File: config.mk
export PLATFORM = ihp-sg13g2
export DESIGN_NAME = demultiplex_buffered
export DESIGN_NICKNAME = d
export VERILOG_FILES = /design/src/rtl/demultiplex_buffered_pkg.sv /design/src/rtl/demultiplex_slot.sv /design/src/rtl/demultiplex_buffered.sv
export SDC_FILE = /design/constraint.sdc
export NUM_CORES = 1
export LEC_CHECK = 0
export BUFFER_PORTS_ARGS = -buffer_cell sg13g2_buf_2
export CORE_UTILIZATION = 23
export DETAILED_ROUTE_END_ITERATION = 16
export PLACE_DENSITY = 0.4
export SYNTH_ARGS = -nofsm -noshare
export SYNTH_HDL_FRONTEND = slang
export SYNTH_SLANG_ARGS = --single-unit
export TNS_END_PERCENT = 30
File: constraint.sdc
create_clock -name clk -period 1.19 [get_ports clk]
set_clock_uncertainty 0.2 [all_clocks]
set_input_delay 0.119 -clock clk [delete_from_list [all_inputs] [get_ports clk]]
set_output_delay 0.119 -clock clk [all_outputs]
set_load 0.01 [all_outputs]
File: src/rtl/demultiplex_buffered_pkg.sv
// rtl/demultiplex_buffered_pkg.sv - word classification shared by the demultiplexer top
package demultiplex_buffered_pkg;

    typedef enum logic [1:0] {
        WORD_UNICAST = 2'd0,
        WORD_BCAST   = 2'd1,
        WORD_DROP    = 2'd2
    } word_kind_e;

    // Broadcast takes precedence over select validity; the select field is ignored then.
    function automatic word_kind_e classify(input logic bcast, input logic sel_ok);
        if (bcast)
            return WORD_BCAST;
        else if (sel_ok)
            return WORD_UNICAST;
        else
            return WORD_DROP;
    endfunction

endpackage

File: src/rtl/demultiplex_slot.sv
// rtl/demultiplex_slot.sv - one-entry holding slot per master channel
module demultiplex_slot #(
    parameter int W = 8
) (
    input  logic         clk,
    input  logic         rst_n,
    input  logic         i_load,
    input  logic [W-1:0] i_data,
    input  logic         i_drain,
    output logic         o_valid,
    output logic [W-1:0] o_data
);

    logic         r_valid;
    logic [W-1:0] r_data;

    // A load in the same cycle as a drain keeps the slot full for full throughput.
    always_ff @(posedge clk) begin
        if (!rst_n) begin
            r_valid <= 1'b0;
            r_data  <= '0;
        end else if (i_load) begin
            r_valid <= 1'b1;
            r_data  <= i_data;
        end else if (r_valid && i_drain) begin
            r_valid <= 1'b0;
        end
    end

    assign o_valid = r_valid;
    assign o_data  = r_data;

endmodule

File: src/rtl/demultiplex_buffered.sv
// rtl/demultiplex_buffered.sv - one-to-N demultiplexer with a registered slot per channel
module demultiplex_buffered
    import demultiplex_buffered_pkg::*;
#(
    parameter  int W     = 8,
    parameter  int N     = 2,
    parameter  int BCAST = 0,
    localparam int S     = $clog2(N),
    localparam int SW    = 1 + S + W
) (
    input  logic           clk,
    input  logic           rst_n,
    input  logic           s_stb,
    input  logic [SW-1:0]  s_dat,
    output logic           s_rdy,
    output logic [N-1:0]   m_stb,
    output logic [N*W-1:0] m_dat,
    input  logic [N-1:0]   m_rdy,
    output logic           err
);

    logic [S-1:0] w_sel;
    logic         w_bc;
    logic         w_sel_ok;
    word_kind_e   w_kind;
    logic [N-1:0] w_valid;
    logic [N-1:0] w_free;
    logic [N-1:0] w_load;
    logic         r_err;

    assign w_sel    = s_dat[W+:S];
    assign w_bc     = (BCAST != 0) && s_dat[W+S];
    assign w_sel_ok = 32'(w_sel) < 32'(N);
    assign w_kind   = classify(w_bc, w_sel_ok);
    assign w_free   = ~w_valid | m_rdy;

    // Broadcast waits for every slot so the channels never see a partial copy.
    always_comb begin
        s_rdy  = 1'b0;
        w_load = '0;
        if (rst_n && s_stb) begin
            case (w_kind)
                WORD_BCAST: s_rdy = &w_free;
                WORD_DROP:  s_rdy = 1'b1;
                default:    s_rdy = w_free[w_sel];
            endcase
        end
        for (int i = 0; i < N; i++) begin
            if (s_rdy && (w_kind == WORD_BCAST ||
                          (w_kind == WORD_UNICAST && w_sel == S'(i))))
                w_load[i] = 1'b1;
        end
    end

    always_ff @(posedge clk) begin
        if (!rst_n)
            r_err <= 1'b0;
        else
            r_err <= s_rdy && (w_kind == WORD_DROP);
    end

    for (genvar g = 0; g < N; g++) begin : g_slot
        demultiplex_slot #(.W(W)) u_slot (
            .clk     (clk),
            .rst_n   (rst_n),
            .i_load  (w_load[g]),
            .i_data  (s_dat[W-1:0]),
            .i_drain (m_rdy[g]),
            .o_valid (w_valid[g]),
            .o_data  (m_dat[g*W+:W])
        );
    end

    assign m_stb = w_valid;
    assign err   = r_err;

endmodule

After elaboration in Yosys (flattened, before gate mapping)
Cells that the tools add are included.
{"block": "totals", "register_bits": 18, "inputBits": 15, "output_inout_bits": 20, "wordCells": 24}
{"block": "classes", "magnitude_cmp": 1, "mux": 9, "bitwise": 3, "reduce_logical": 7}
{"cell": "2-to-1 mux 1 bit", "count": 9}
{"cell": "logical AND 1 bit", "count": 5}
{"cell": "nonzero test 2 bit", "count": 2}
{"cell": "less-than comparator 1 x 2 -> 1 bit, second input constant", "count": 1}
{"cell": "NOT 2 bit", "count": 1}
{"cell": "bitwise OR 2 bit", "count": 1}
{"cell": "NOT 1 bit", "count": 1}

Longest topological paths before layout
Gate-level depths: netlist (run 1).
{"block": "logic_depth", "depth_word": 8, "mapped_depth": 6, "mapped_depth_nobuf": 3}

Modules after synthesis
From an unflattened synthesis (run 1), not the netlist that was laid out.
{"block": "unflattened", "cells_unflattened": 89, "hier_area_um2": 1516.8}
{"module": "demultiplex_slot", "n_inst": 2, "cells_per_inst": 39, "area_each_um2": 709.4, "seq_area_each_um2": 440.9}
{"module": "demultiplex_buffered", "n_inst": 1, "cells_per_inst": 11, "area_each_um2": 98.0, "seq_area_each_um2": 0.0}

Worst setup path after synthesis (run 1)
Ideal clock, no wire load.
{"block": "synth_timing", "path_kind": "reg-to-reg", "from": "reg g_slot[0].u_slot.r_valid", "to": "reg g_slot[0].u_slot.r_data[6]", "setup_time_ns": 0.122, "arrival_time_ns": 0.692, "required_time_ns": 0.868, "setup_slack_ns": 0.177, "stages_incl_launch_ff": 4, "path_buffers": 0, "period_less_slack_ns": 1.013, "cell_sequence": "dfrbpq_1 -> nor2b_1 -> nor3_2 -> mux2_1"}
{"block": "synth_via", "elab_chain_cells": 7}
{"element": "from (decl)", "line": "demultiplex_slot.sv:14", "rtl": "logic r_valid;"}
{"element": "from (signal assigned)", "line": "demultiplex_slot.sv:20", "rtl": "r_valid <= 1'b0;"}
{"element": "from (signal assigned)", "line": "demultiplex_slot.sv:23", "rtl": "r_valid <= 1'b1;"}
{"element": "from (signal assigned)", "line": "demultiplex_slot.sv:26", "rtl": "r_valid <= 1'b0;"}
{"element": "NOT 2 bit", "line": "demultiplex_buffered.sv:35", "rtl": "assign w_free = ~w_valid | m_rdy;"}
{"element": "bitwise OR 2 bit", "line": "demultiplex_buffered.sv:35"}
{"element": "2-to-1 mux 1 bit (implied by the code) (2 in a row)", "line": "demultiplex_buffered.sv:45", "rtl": "default: s_rdy = w_free[w_sel];"}
{"element": "2-to-1 mux 1 bit", "line": "demultiplex_buffered.sv:41", "rtl": "if (rst_n && s_stb) begin"}
{"element": "logical AND 1 bit", "line": "demultiplex_buffered.sv:49", "rtl": "if (s_rdy && (w_kind == WORD_BCAST ||"}
{"element": "2-to-1 mux 1 bit", "line": "demultiplex_buffered.sv:49"}
{"element": "to (signal assigned)", "line": "demultiplex_slot.sv:24", "rtl": "r_data <= i_data;"}
{"element": "to (decl)", "line": "demultiplex_slot.sv:15", "rtl": "logic [W-1:0] r_data;"}
No other way between the ends. The select of a mux whose other input is x is not followed.
A chain may end at the register's enable or synchronous reset.

Worst setup path in the final report (run 1)
{"block": "layout_timing", "from": "reg g_slot[0].u_slot.r_valid", "to": "reg g_slot[0].u_slot.r_valid"}
{"block": "layout_via", "elab_chain_cells": 8, "elab_cells_between_ends": 10, "cone_classes": "mux (5); bitwise (2); reduce/logical (3)"}
{"element": "NOT 2 bit", "line": "demultiplex_buffered.sv:35"}
{"element": "bitwise OR 2 bit", "line": "demultiplex_buffered.sv:35"}
{"element": "2-to-1 mux 1 bit (implied by the code) (2 in a row)", "line": "demultiplex_buffered.sv:45"}
{"element": "2-to-1 mux 1 bit", "line": "demultiplex_buffered.sv:41"}
{"element": "logical AND 1 bit", "line": "demultiplex_buffered.sv:49"}
{"element": "2-to-1 mux 1 bit", "line": "demultiplex_buffered.sv:49"}
{"element": "2-to-1 mux 1 bit or nonzero test 2 bit (tied branches)"}
Parallel ways exist; a longest one is shown, timed or not. The select of a mux whose other input is x is not followed.

==> flow_summary.json, run 1 <==
{
  "status": "finished, final reports clean",
  "synth_top_area_cell": "dfrbpq_1",
  "io_pins": 35,
  "end_kind": "flop",
  "r2r-start": "g_slot[0].u_slot.o_valid",
  "hold_end": "g_slot[0].u_slot.o_valid",
  "holdPathStages": 4,
  "finalCritPeriodShare_pct": 92.8,
  "ant_nets": 0,
  "leakage_nw": 277,
  "nets": 163,
  "port_buffers": 32,
  "grt_pass1_wl_um": 5010,
  "overflow": 0,
  "power.density_mw_per_mm2": 594,
  "drc": 0,
  "synth_area_leaders": "dfrbpq_1, mux2_1, and2_1",
  "r2r_cells": 4,
  "syn_inst": 83,
  "fillerInstances": 432,
  "drv_fanout": 0,
  "rsz0062_at_grt": "false",
  "drt-initial-drc-count": 31,
  "antenna_found_initial": 0,
  "yosys_warnings": 1,
  "synth-seq-cells": 18,
  "wl_metal4_um": 25,
  "via_count": 695,
  "fmax_ghz": 0.906,
  "slew_headroom_pct": 92.7,
  "synthDistinctLibCells": 21,
  "htree_levels": 2,
  "via_per_inst": 4.70,
  "ys_seq_area_share_pct": 57.4,
  "cts.clk_slew.worst_paths_ns": 0.04,
  "dr.pass1.iters": 3,
  "finalMaxSlewViolations": 0,
  "critPathLaunchType": "flop",
  "min_period_ns": 1.10,
  "cts_tree": "built",
  "coreArea_mm2": 0.00644,
  "finalHoldViolCount": 0,
  "tightest_slew_ns": 0.184,
  "synth.cells.most_frequent": "dfrbpq_1, and2_1, nand2_1",
  "syn_area_per_cell_um2": 18.5,
  "grt_start_max_net_pins": 9,
  "crit_required_ns": 1.05,
  "dieArea_mm2": 0.0136,
  "grt_usage_pct": 3.55,
  "drive_gt1_share_pct": 29.1,
  "cts.sinks": 18,
  "hold_start": "s_dat[8]",
  "areaGrowthSynthToFinish_pct": 41.4,
  "vdd_drop_max_uv": 6740,
  "crit_fanout": 3,
  "setup_viol": 0,
  "synth_top_area_share_pct": 57.4,
  "cts_buffers": 5,
  "finalSetupTns_ns": 0,
  "cts_setup_buffers": 0,
  "arrival_ns": 0.97,
  "ff2ff_setup_slack_ns": 0.09,
  "crit_type": "reg2reg",
  "place_area_mm2": 0.00192,
  "die_x_um": 117,
  "drt-total-wl_um": 3300,
  "yosysMostFrequentCell": "dfrbpq_1",
  "wl_per_cell_um": 22.3,
  "highest_layer": "Metal4",
  "hold_class": "in2reg",
  "diodes": 0,
  "clockBufferDepth": 2,
  "r2r-end": "g_slot[0].u_slot.o_valid",
  "cts_root_buf": "buf_4",
  "tapCellCount": 0,
  "die_h_um": 117,
  "rows": 21,
  "metal2Wirelength_um": 2030,
  "metal3_length_um": 1240,
  "syn-cell-area_mm2": 0.00154,
  "synth_flop_cell": "dfrbpq_1",
  "final_area_mm2": 0.00217,
  "place_hpwl_um": 2540,
  "gp_congestion": 0.467,
  "grt_pass1_vias": 738,
  "clk_latency_ns": 0.18,
  "max_cap_violations": 0,
  "start_util_pct": 23.9
}
[power breakdown]
group,switching [mW],internal [mW]
combinational,0.0563,0.0683
sequential,0.00882,0.856
clock,0.143,0.159
total,0.208,1.08
[cells in the final DEF (no fill, tap or decap)]
cell	n
nand2b_1	1
nor2b_2	1
nand2_2	1
inv_1	4
nor3_2	1
dfrbpq_1	18
nor3_1	1
buf_4	5
buf_1	4
and2_1	10
nand2_1	9
tiehi	18
nand3_1	8
a21oi_1	2
mux2_1	8
dlygate4sd3_1	10
tielo	1
nor2_1	2
o21ai_1	8
buf_2	35
and3_1	1
[flip-flops by register name, summed over array words and instances, names as in the netlist]
name and cells:
g_slot.u_slot.o_valid 2, g_slot.u_slot.o_data 16
[logic make-up after synthesis]
logic type | synth area share [%]
and+or+nand+nor | 20.2
DFF | 57.4
AOI/OAI and AO/OA | 5.90
buffers and inverters | 6.14
muxes | 9.45
other | 0.945
[cell type report]
class                   instances  area, µm²  share of cell area [%]
flip-flops and latches         18        882                    40.6
multi-input cells              53        550                    25.3
repair buffers                 49        510                    23.5
tie cells                      19        138                    6.34
clock buffers                   5       72.6                    3.34
clock inverters                 2       10.9                   0.501
inverters                       2       10.9                   0.501
[worst max-delay path, cell delays in order, from the launching register on]
cell           delay (ns)
dfrbpq_1             0.18
nor2b_2              0.12
dlygate4sd3_1        0.38
a21oi_1              0.04
nor2_1               0.06
[timing repair]
action / CTS / global route
setup endpoints to repair: 0 / 1
resized for setup: 0 / 1
hold buffers: 10 / 0
endpoints found under the hold margin: 17 / 0
[worst max-delay path by stage]
stage	from	endpoint	slack, ns
after floorplan	g_slot[0].u_slot.o_valid	g_slot[0].u_slot.o_data[6]	0.18
after global placement	rst_n	g_slot[1].u_slot.o_data[6]	0.13
after detailed placement	rst_n	g_slot[1].u_slot.o_data[7]	0.13
after CTS	g_slot[0].u_slot.o_valid	g_slot[0].u_slot.o_valid	0.02
after global routing	g_slot[0].u_slot.o_valid	g_slot[0].u_slot.o_valid	0.02
final	g_slot[0].u_slot.o_valid	g_slot[0].u_slot.o_valid	0.09
[routing by layer]
| metal | vias up | GRT usage [%] |
|---|---|---|
| Metal3 | 4 | 4.82 |
| Metal4 | 0 | 0 |
| Metal5 | - | 0 |
| Metal1 | 395 | - |
| Metal2 | 296 | 10.1 |
[per-stage QoR]
| step | power [mW] | setup WS (ns) | instances | utilization [%] | hold slack, ns |
|---|---|---|---|---|---|
| global route | 1.36 | 0.0216 | 148 | 33.8 | 0.0257 |
| CTS | 1.31 | 0.0204 | 148 | 33.7 | 0.000465 |
| global placement | 0.980 | 0.128 | 131 | 29.9 | 0.0851 |
| floorplan | 0.931 | 0.177 | 100 | - | 0.0178 |
| finish | 1.29 | 0.0862 | 148 | 33.8 | 0.000583 |
| detailed placement | 0.982 | 0.128 | 131 | 29.9 | 0.0873 |
Power figures use the tool's default switching activity.
==> inputs of run 2 (changes only) <==
--- a/config.mk
+++ b/config.mk
@@ -5,10 +5,12 @@
 export SDC_FILE = /design/constraint.sdc
 export NUM_CORES = 1
 export LEC_CHECK = 0
+export ABC_AREA = 1
 export BUFFER_PORTS_ARGS = -buffer_cell sg13g2_buf_2
 export CORE_UTILIZATION = 23
+export CTS_BUF_LIST = sg13g2_buf_2
 export DETAILED_ROUTE_END_ITERATION = 16
-export PLACE_DENSITY = 0.4
+export PLACE_DENSITY = 0.39
 export SYNTH_ARGS = -nofsm -noshare
 export SYNTH_HDL_FRONTEND = slang
 export SYNTH_SLANG_ARGS = --single-unit
==> flow_summary.json, run 2 <==
{
  "setup_viol": 0,
  "finalSetupTns_ns": 0,
  "crit_required_ns": 1.07,
  "swShare_pct": 18.1,
  "htree_levels": 2,
  "cts_setup_buffers": 0,
  "synthDistinctLibCells": 19,
  "areaGrowthSynthToFinish_pct": 39.8,
  "io_pins": 35,
  "clockBufferDepth": 2,
  "finalCritPeriodShare_pct": 94.3,
  "power.density_mw_per_mm2": 530,
  "vdd_drop_max_uv": 3470,
  "dr.pass1.iters": 4,
  "yosys_warnings": 1,
  "yosysMostFrequentCell": "inv_1",
  "drv_fanout": 0,
  "drive_gt1_share_pct": 26.1,
  "cpMaxStageDelayCell": "dlygate4sd3_1",
  "ys_seq_area_share_pct": 53.0,
  "finalHoldViolCount": 0,
  "synth_flop_cell": "dfrbpq_1",
  "syn_area_per_cell_um2": 15.0,
  "status": "finished, final reports clean",
  "dieArea_mm2": 0.0144,
  "place_hpwl_um": 2790,
  "p_comb_share_pct": 11.3,
  "p_int_mw": 1.01,
  "drc": 0,
  "syn-cell-area_mm2": 0.00166,
  "multiInputGateArea_um2": 559,
  "metal2Wirelength_um": 1810,
  "crit_family": "buffers and inverters",
  "arrival_ns": 1.00,
  "drt-initial-drc-count": 31,
  "path_cells": "nor2b_2, dlygate4sd3_1, nor2_1, nor2_1",
  "min_period_ns": 1.12,
  "switchingPower_uw": 224,
  "grt_pass1_wl_um": 5360,
  "metal3_length_um": 1560,
  "mostFrequentLayoutCells": "buf_2, inv_1, nand2_1, dfrbpq_1, tiehi",
  "slowest_delay_ns": 0.38,
  "clkPwrFrac_pct": 19.1,
  "rsz0062_at_grt": "false",
  "crit_fanout": 4,
  "max_cap_violations": 0,
  "wl_metal4_um": 18,
  "tapCellCount": 0,
  "diodes": 0,
  "crit_type": "reg2reg",
  "ant_nets": 0,
  "gp_congestion": 0.474,
  "grt_start_max_net_pins": 9,
  "hold_class": "in2reg",
  "overflow": 0,
  "synth-seq-cells": 18,
  "grt_usage_pct": 3.57,
  "synth_top_area_cell": "dfrbpq_1",
  "die_h_um": 120,
  "wl_per_cell_um": 18.8,
  "fillerInstances": 489,
  "drt-total-wl_um": 3390,
  "crit_buf_inv": 1,
  "via_per_inst": 4.45,
  "fmax_ghz": 0.891,
  "nets": 195,
  "seq_area_um2": 882,
  "synth_top_area_share_pct": 53.0,
  "critPathLaunchType": "flop",
  "cts.clk_slew.worst_paths_ns": 0.06,
  "seq_power_share_pct": 69.6,
  "report.power.total_mw": 1.23,
  "cp_common_cell": "nor2_1",
  "grt_pass1_vias": 920,
  "start_util_pct": 23.7,
  "die_x_um": 120,
  "synth.cells.most_frequent": "inv_1, dfrbpq_1, nand2_1",
  "leakage_nw": 301,
  "cts_tree": "built",
  "highest_layer": "Metal4",
  "largest_reg_flops": 16,
  "mostFrequentLayoutCell": "buf_2",
  "clk_latency_ns": 0.20,
  "coreArea_mm2": 0.00703,
  "synth_area_leaders": "dfrbpq_1, nand2_1, inv_1",
  "cts_root_buf": "buf_2",
  "antenna_found_initial": 0,
  "cts_buffers": 5,
  "rows": 22,
  "tightest_slew_ns": 0.164,
  "via_count": 801,
  "syn_inst": 111,
  "end_kind": "flop",
  "port_buffers": 32,
  "cts.sinks": 18,
  "finalMaxSlewViolations": 0,
  "slew_headroom_pct": 93.4
}
[run 2: cells by family (layout without fill, tap and decap cells)]
kind of cell	count (synthesis)	in the layout	synth area share (%)
other	2	19	0.872
AO/OA/AOI/OAI	17	17	9.60
flip-flops	18	18	53.0
buffers and inverters	29	81	12.8
AND/OR/NAND/NOR	45	45	23.8
[run 2: timing repair]
item / in CTS / in global routing
gates resized for setup: 0 / 4
setup endpoints to repair: 0 / 10
hold endpoints to repair: 11 / 0
hold buffers: 11 / 0
[run 2: path summary, 6_finish.rpt]
path / from / endpoint / slack, ns / cells past startpoint
worst max-delay path: g_slot[1].u_slot.o_valid / g_slot[1].u_slot.o_valid / 0.07 / 4
worst min register to register: g_slot[1].u_slot.o_data[6] / g_slot[1].u_slot.o_data[6] / 0.13 / 2
worst min-delay path: s_stb / g_slot[0].u_slot.o_valid / 0.02 / 5
worst max register to register: g_slot[1].u_slot.o_valid / g_slot[1].u_slot.o_valid / 0.07 / 4
[run 2: layout make-up]
type                    count  share of cell area, %
repair buffers             53                   24.7
flip-flops and latches     18                   37.9
tie cells                  19                   5.93
inverters                  21                   4.99
multi-input cells          62                   24.0
clock inverters             2                  0.468
clock buffers               5                   1.95
[run 2: routing by layer]
metal   vias to the layer above  global-route usage (%)
Metal1                      478                       -
Metal5                        -                       0
Metal3                        4                    6.13
Metal4                        0                       0
Metal2                      319                    8.39
[run 2: per-stage QoR]
stage	util (%)	hold slack [ns]	cells	cell area, µm²	worst slack, ns
CTS	32.9	0.0100	180	2310	0.0224
detailed placement	29.6	0.115	162	2080	0.0641
global placement	29.6	0.110	162	2080	0.0879
finish	33.1	0.0226	180	2330	0.0678
global route	33.1	0.0175	180	2330	0.00307
floorplan	-	0.0304	128	1790	0.130
[run 2: power groups by stage]
| stage | registers [mW] | clock network (mW) | logic [mW] |
|---|---|---|---|
| 2_1_floorplan | 0.876 | 0 | 0.0637 |
| 3_3_place_gp | 0.872 | 0 | 0.118 |
| 3_5_place_dp | 0.872 | 0 | 0.119 |
| 4_1_cts | 0.856 | 0.251 | 0.140 |
| 5_1_grt | 0.857 | 0.276 | 0.158 |
| 6_report | 0.857 | 0.236 | 0.139 |
[run 2: worst register-to-register path: cells and delay by family, from the launching register on]
kind                   cells  stage delay (ns)
buffers and inverters      1             0.38
flip-flops                 1             0.22
AND/OR/NAND/NOR            3             0.22
==> inputs of run 3 (changes only) <==
--- a/config.mk
+++ b/config.mk
@@ -13,5 +13,6 @@
 export PLACE_DENSITY = 0.39
 export SYNTH_ARGS = -nofsm -noshare
 export SYNTH_HDL_FRONTEND = slang
+export SYNTH_HIERARCHICAL = 1
 export SYNTH_SLANG_ARGS = --single-unit
 export TNS_END_PERCENT = 30
==> flow_summary.json, run 3 <==
{
  "io_pins": 35,
  "drive_gt1_share_pct": 40.5,
  "syn-cell-area_mm2": 0.00166,
  "max_cap_violations": 0,
  "rows": 22,
  "cts.sinks": 18,
  "clk_latency_ns": 0.19,
  "grt_usage_pct": 3.47,
  "synth-seq-cells": 18,
  "critPathLaunchType": "flop",
  "synth_top_area_cell": "dfrbpq_1",
  "clockBufferDepth": 2,
  "synth_flop_cell": "dfrbpq_1",
  "start_util_pct": 23.7,
  "drt-initial-drc-count": 10,
  "gp_congestion": 0.490,
  "leakage_nw": 304,
  "arrival_ns": 0.99,
  "finalSetupTns_ns": 0,
  "end_kind": "flop",
  "fmax_ghz": 0.886,
  "setup_viol": 0,
  "coreArea_mm2": 0.00703,
  "areaGrowthSynthToFinish_pct": 38.4,
  "dr.pass1.iters": 2,
  "final_util_pct": 32.8,
  "crit_fanout": 7,
  "slew_headroom_pct": 93.4,
  "wl_per_cell_um": 20.6,
  "hold_class": "in2reg",
  "finalHoldViolCount": 0,
  "fillerInstances": 488,
  "dpl.cell_count": 145,
  "finalCritPeriodShare_pct": 94.8,
  "synth.cells.most_frequent": "dfrbpq_1, nor2_1, nor2_2, nor3_1, inv_1",
  "synthDistinctLibCells": 18,
  "antenna_found_initial": 0,
  "grt_start_max_net_pins": 9,
  "mostFrequentLayoutCell": "buf_2",
  "setup_ws_ns": 0.0614,
  "rsz0062_at_grt": "true",
  "power.density_mw_per_mm2": 533,
  "tightest_slew_ns": 0.165,
  "nets": 178,
  "diodes": 0,
  "dpl_worst_slack_ns": 0.0185,
  "ant_nets": 0,
  "grt_pass1_vias": 851,
  "crit_required_ns": 1.05,
  "drc": 0,
  "mostFrequentLayoutCells": "buf_2, dfrbpq_1, tiehi",
  "syn_inst": 92,
  "ys_seq_area_share_pct": 53.0,
  "port_buffers": 32,
  "place_hpwl_um": 2720,
  "slowest_delay_ns": 0.19,
  "drv_fanout": 0,
  "status": "finished, final reports clean",
  "yosysMostFrequentCell": "dfrbpq_1",
  "cts_tree": "built",
  "crit_type": "reg2reg",
  "vdd_drop_max_uv": 2470,
  "htree_levels": 2,
  "die_h_um": 120,
  "yosys_warnings": 5,
  "dieArea_mm2": 0.0144,
  "largest_reg_flops": 16,
  "syn_area_per_cell_um2": 18.1,
  "finalMaxSlewViolations": 0,
  "grt_pass1_wl_um": 5210,
  "die_x_um": 120,
  "synth_area_leaders": "dfrbpq_1, nor2_2, nor3_1",
  "cts_buffers": 5,
  "path_cells": "nand3_1, nand2_2, nor3_2, buf_8, buf_1, nor2_1, nor3_1",
  "via_count": 735,
  "overflow": 0,
  "min_period_ns": 1.13,
  "drt-total-wl_um": 3350,
  "cpMaxStageDelayCell": "dfrbpq_1",
  "cts.clk_slew.worst_paths_ns": 0.06,
  "via_per_inst": 4.51,
  "cts_root_buf": "buf_2",
  "synth_top_area_share_pct": 53.0,
  "tapCellCount": 0,
  "finalNonFillerCells": 163
}
-- run 3: cell types whose count changed after synthesis, moves of 3 or more --
cell	before	now
a21oi_1	8	2
nor2_2	1	16
nor2_1	4	17
buf_1	5	1
nor2b_1	9	0
nand4_1	9	0
inv_2	0	3
nand2_1	18	2
nor3_1	1	16
o21ai_1	8	0
inv_1	21	4
-- run 3: final timing paths --
| kind | start | endpoint | slack, ns | depth (start not counted) |
|---|---|---|---|---|
| worst max register to register | g_slot[1].u_slot/o_valid | g_slot[0].u_slot/o_data[1] | 0.06 | 7 |
| worst max-delay path | g_slot[1].u_slot/o_valid | g_slot[0].u_slot/o_data[1] | 0.06 | 7 |
| worst min-delay path | s_dat[8] | g_slot[1].u_slot/o_data[5] | 0.06 | 5 |
| worst min register to register | g_slot[0].u_slot/o_data[3] | g_slot[0].u_slot/o_data[3] | 0.11 | 2 |
-- run 3: kinds of logic (layout without fill, tap and decap cells) --
group | count (synthesis) | after routing | share of synthesized area (%)
AOI/OAI and AO/OA | 3 | 3 | 1.96
buffers and inverters | 12 | 67 | 12.6
DFF | 18 | 18 | 53.0
other | 3 | 19 | 1.31
and+or+nand+nor | 56 | 56 | 31.1
-- run 3: final cells by class --
type	count	area, µm²	area share, %
clock buffer	5	45.4	1.97
clock inverter	2	10.9	0.473
inverter	9	112	4.89
multi-input combinational	59	553	24.0
sequential	18	882	38.3
tie	19	138	5.99
timing repair buffer	51	561	24.3
-- run 3: per-layer routing --
layer	vias up	part of all wire, %	wire, µm	global-route usage [%]
Metal4	0	0	0	0
Metal2	308	52	1730	7.89
Metal3	0	48	1620	6.18
Metal5	-	0	0	0
Metal1	427	-	-	-
-- run 3: metrics by stage --
stage | hold WS (ns) | power, mW | cell area [µm²]
6_report | 0.0555 | 1.23 | 2300
5_1_grt | 0.0551 | 1.29 | 2300
4_1_cts | 0.0606 | 1.24 | 2300
3_5_place_dp | 0.0996 | 0.996 | 2060
3_3_place_gp | 0.0966 | 0.995 | 2060
2_1_floorplan | 0.0237 | 0.940 | 1780
-- run 3: power by group --
| group | switching (mW) | internal [mW] |
|---|---|---|
| clock network | 0.137 | 0.0886 |
| registers | 0.00864 | 0.849 |
| logic | 0.0718 | 0.0730 |
-- run 3: timing repair --
| item | in CTS | in global routing |
|---|---|---|
| hold buffers | 11 | 0 |
| setup buffers | 0 | 0 |
| resized for setup | 0 | 1 |
| setup endpoints to repair | 0 | 3 |
| endpoints found under the hold margin | 18 | 0 |
-- run 3: worst max-delay path: cells and delay by family (launching register included) --
kind | cells | cell delay (ns)
buffers and inverters | 2 | 0.21
AND/OR/NAND/NOR | 5 | 0.38
flip-flops | 1 | 0.19
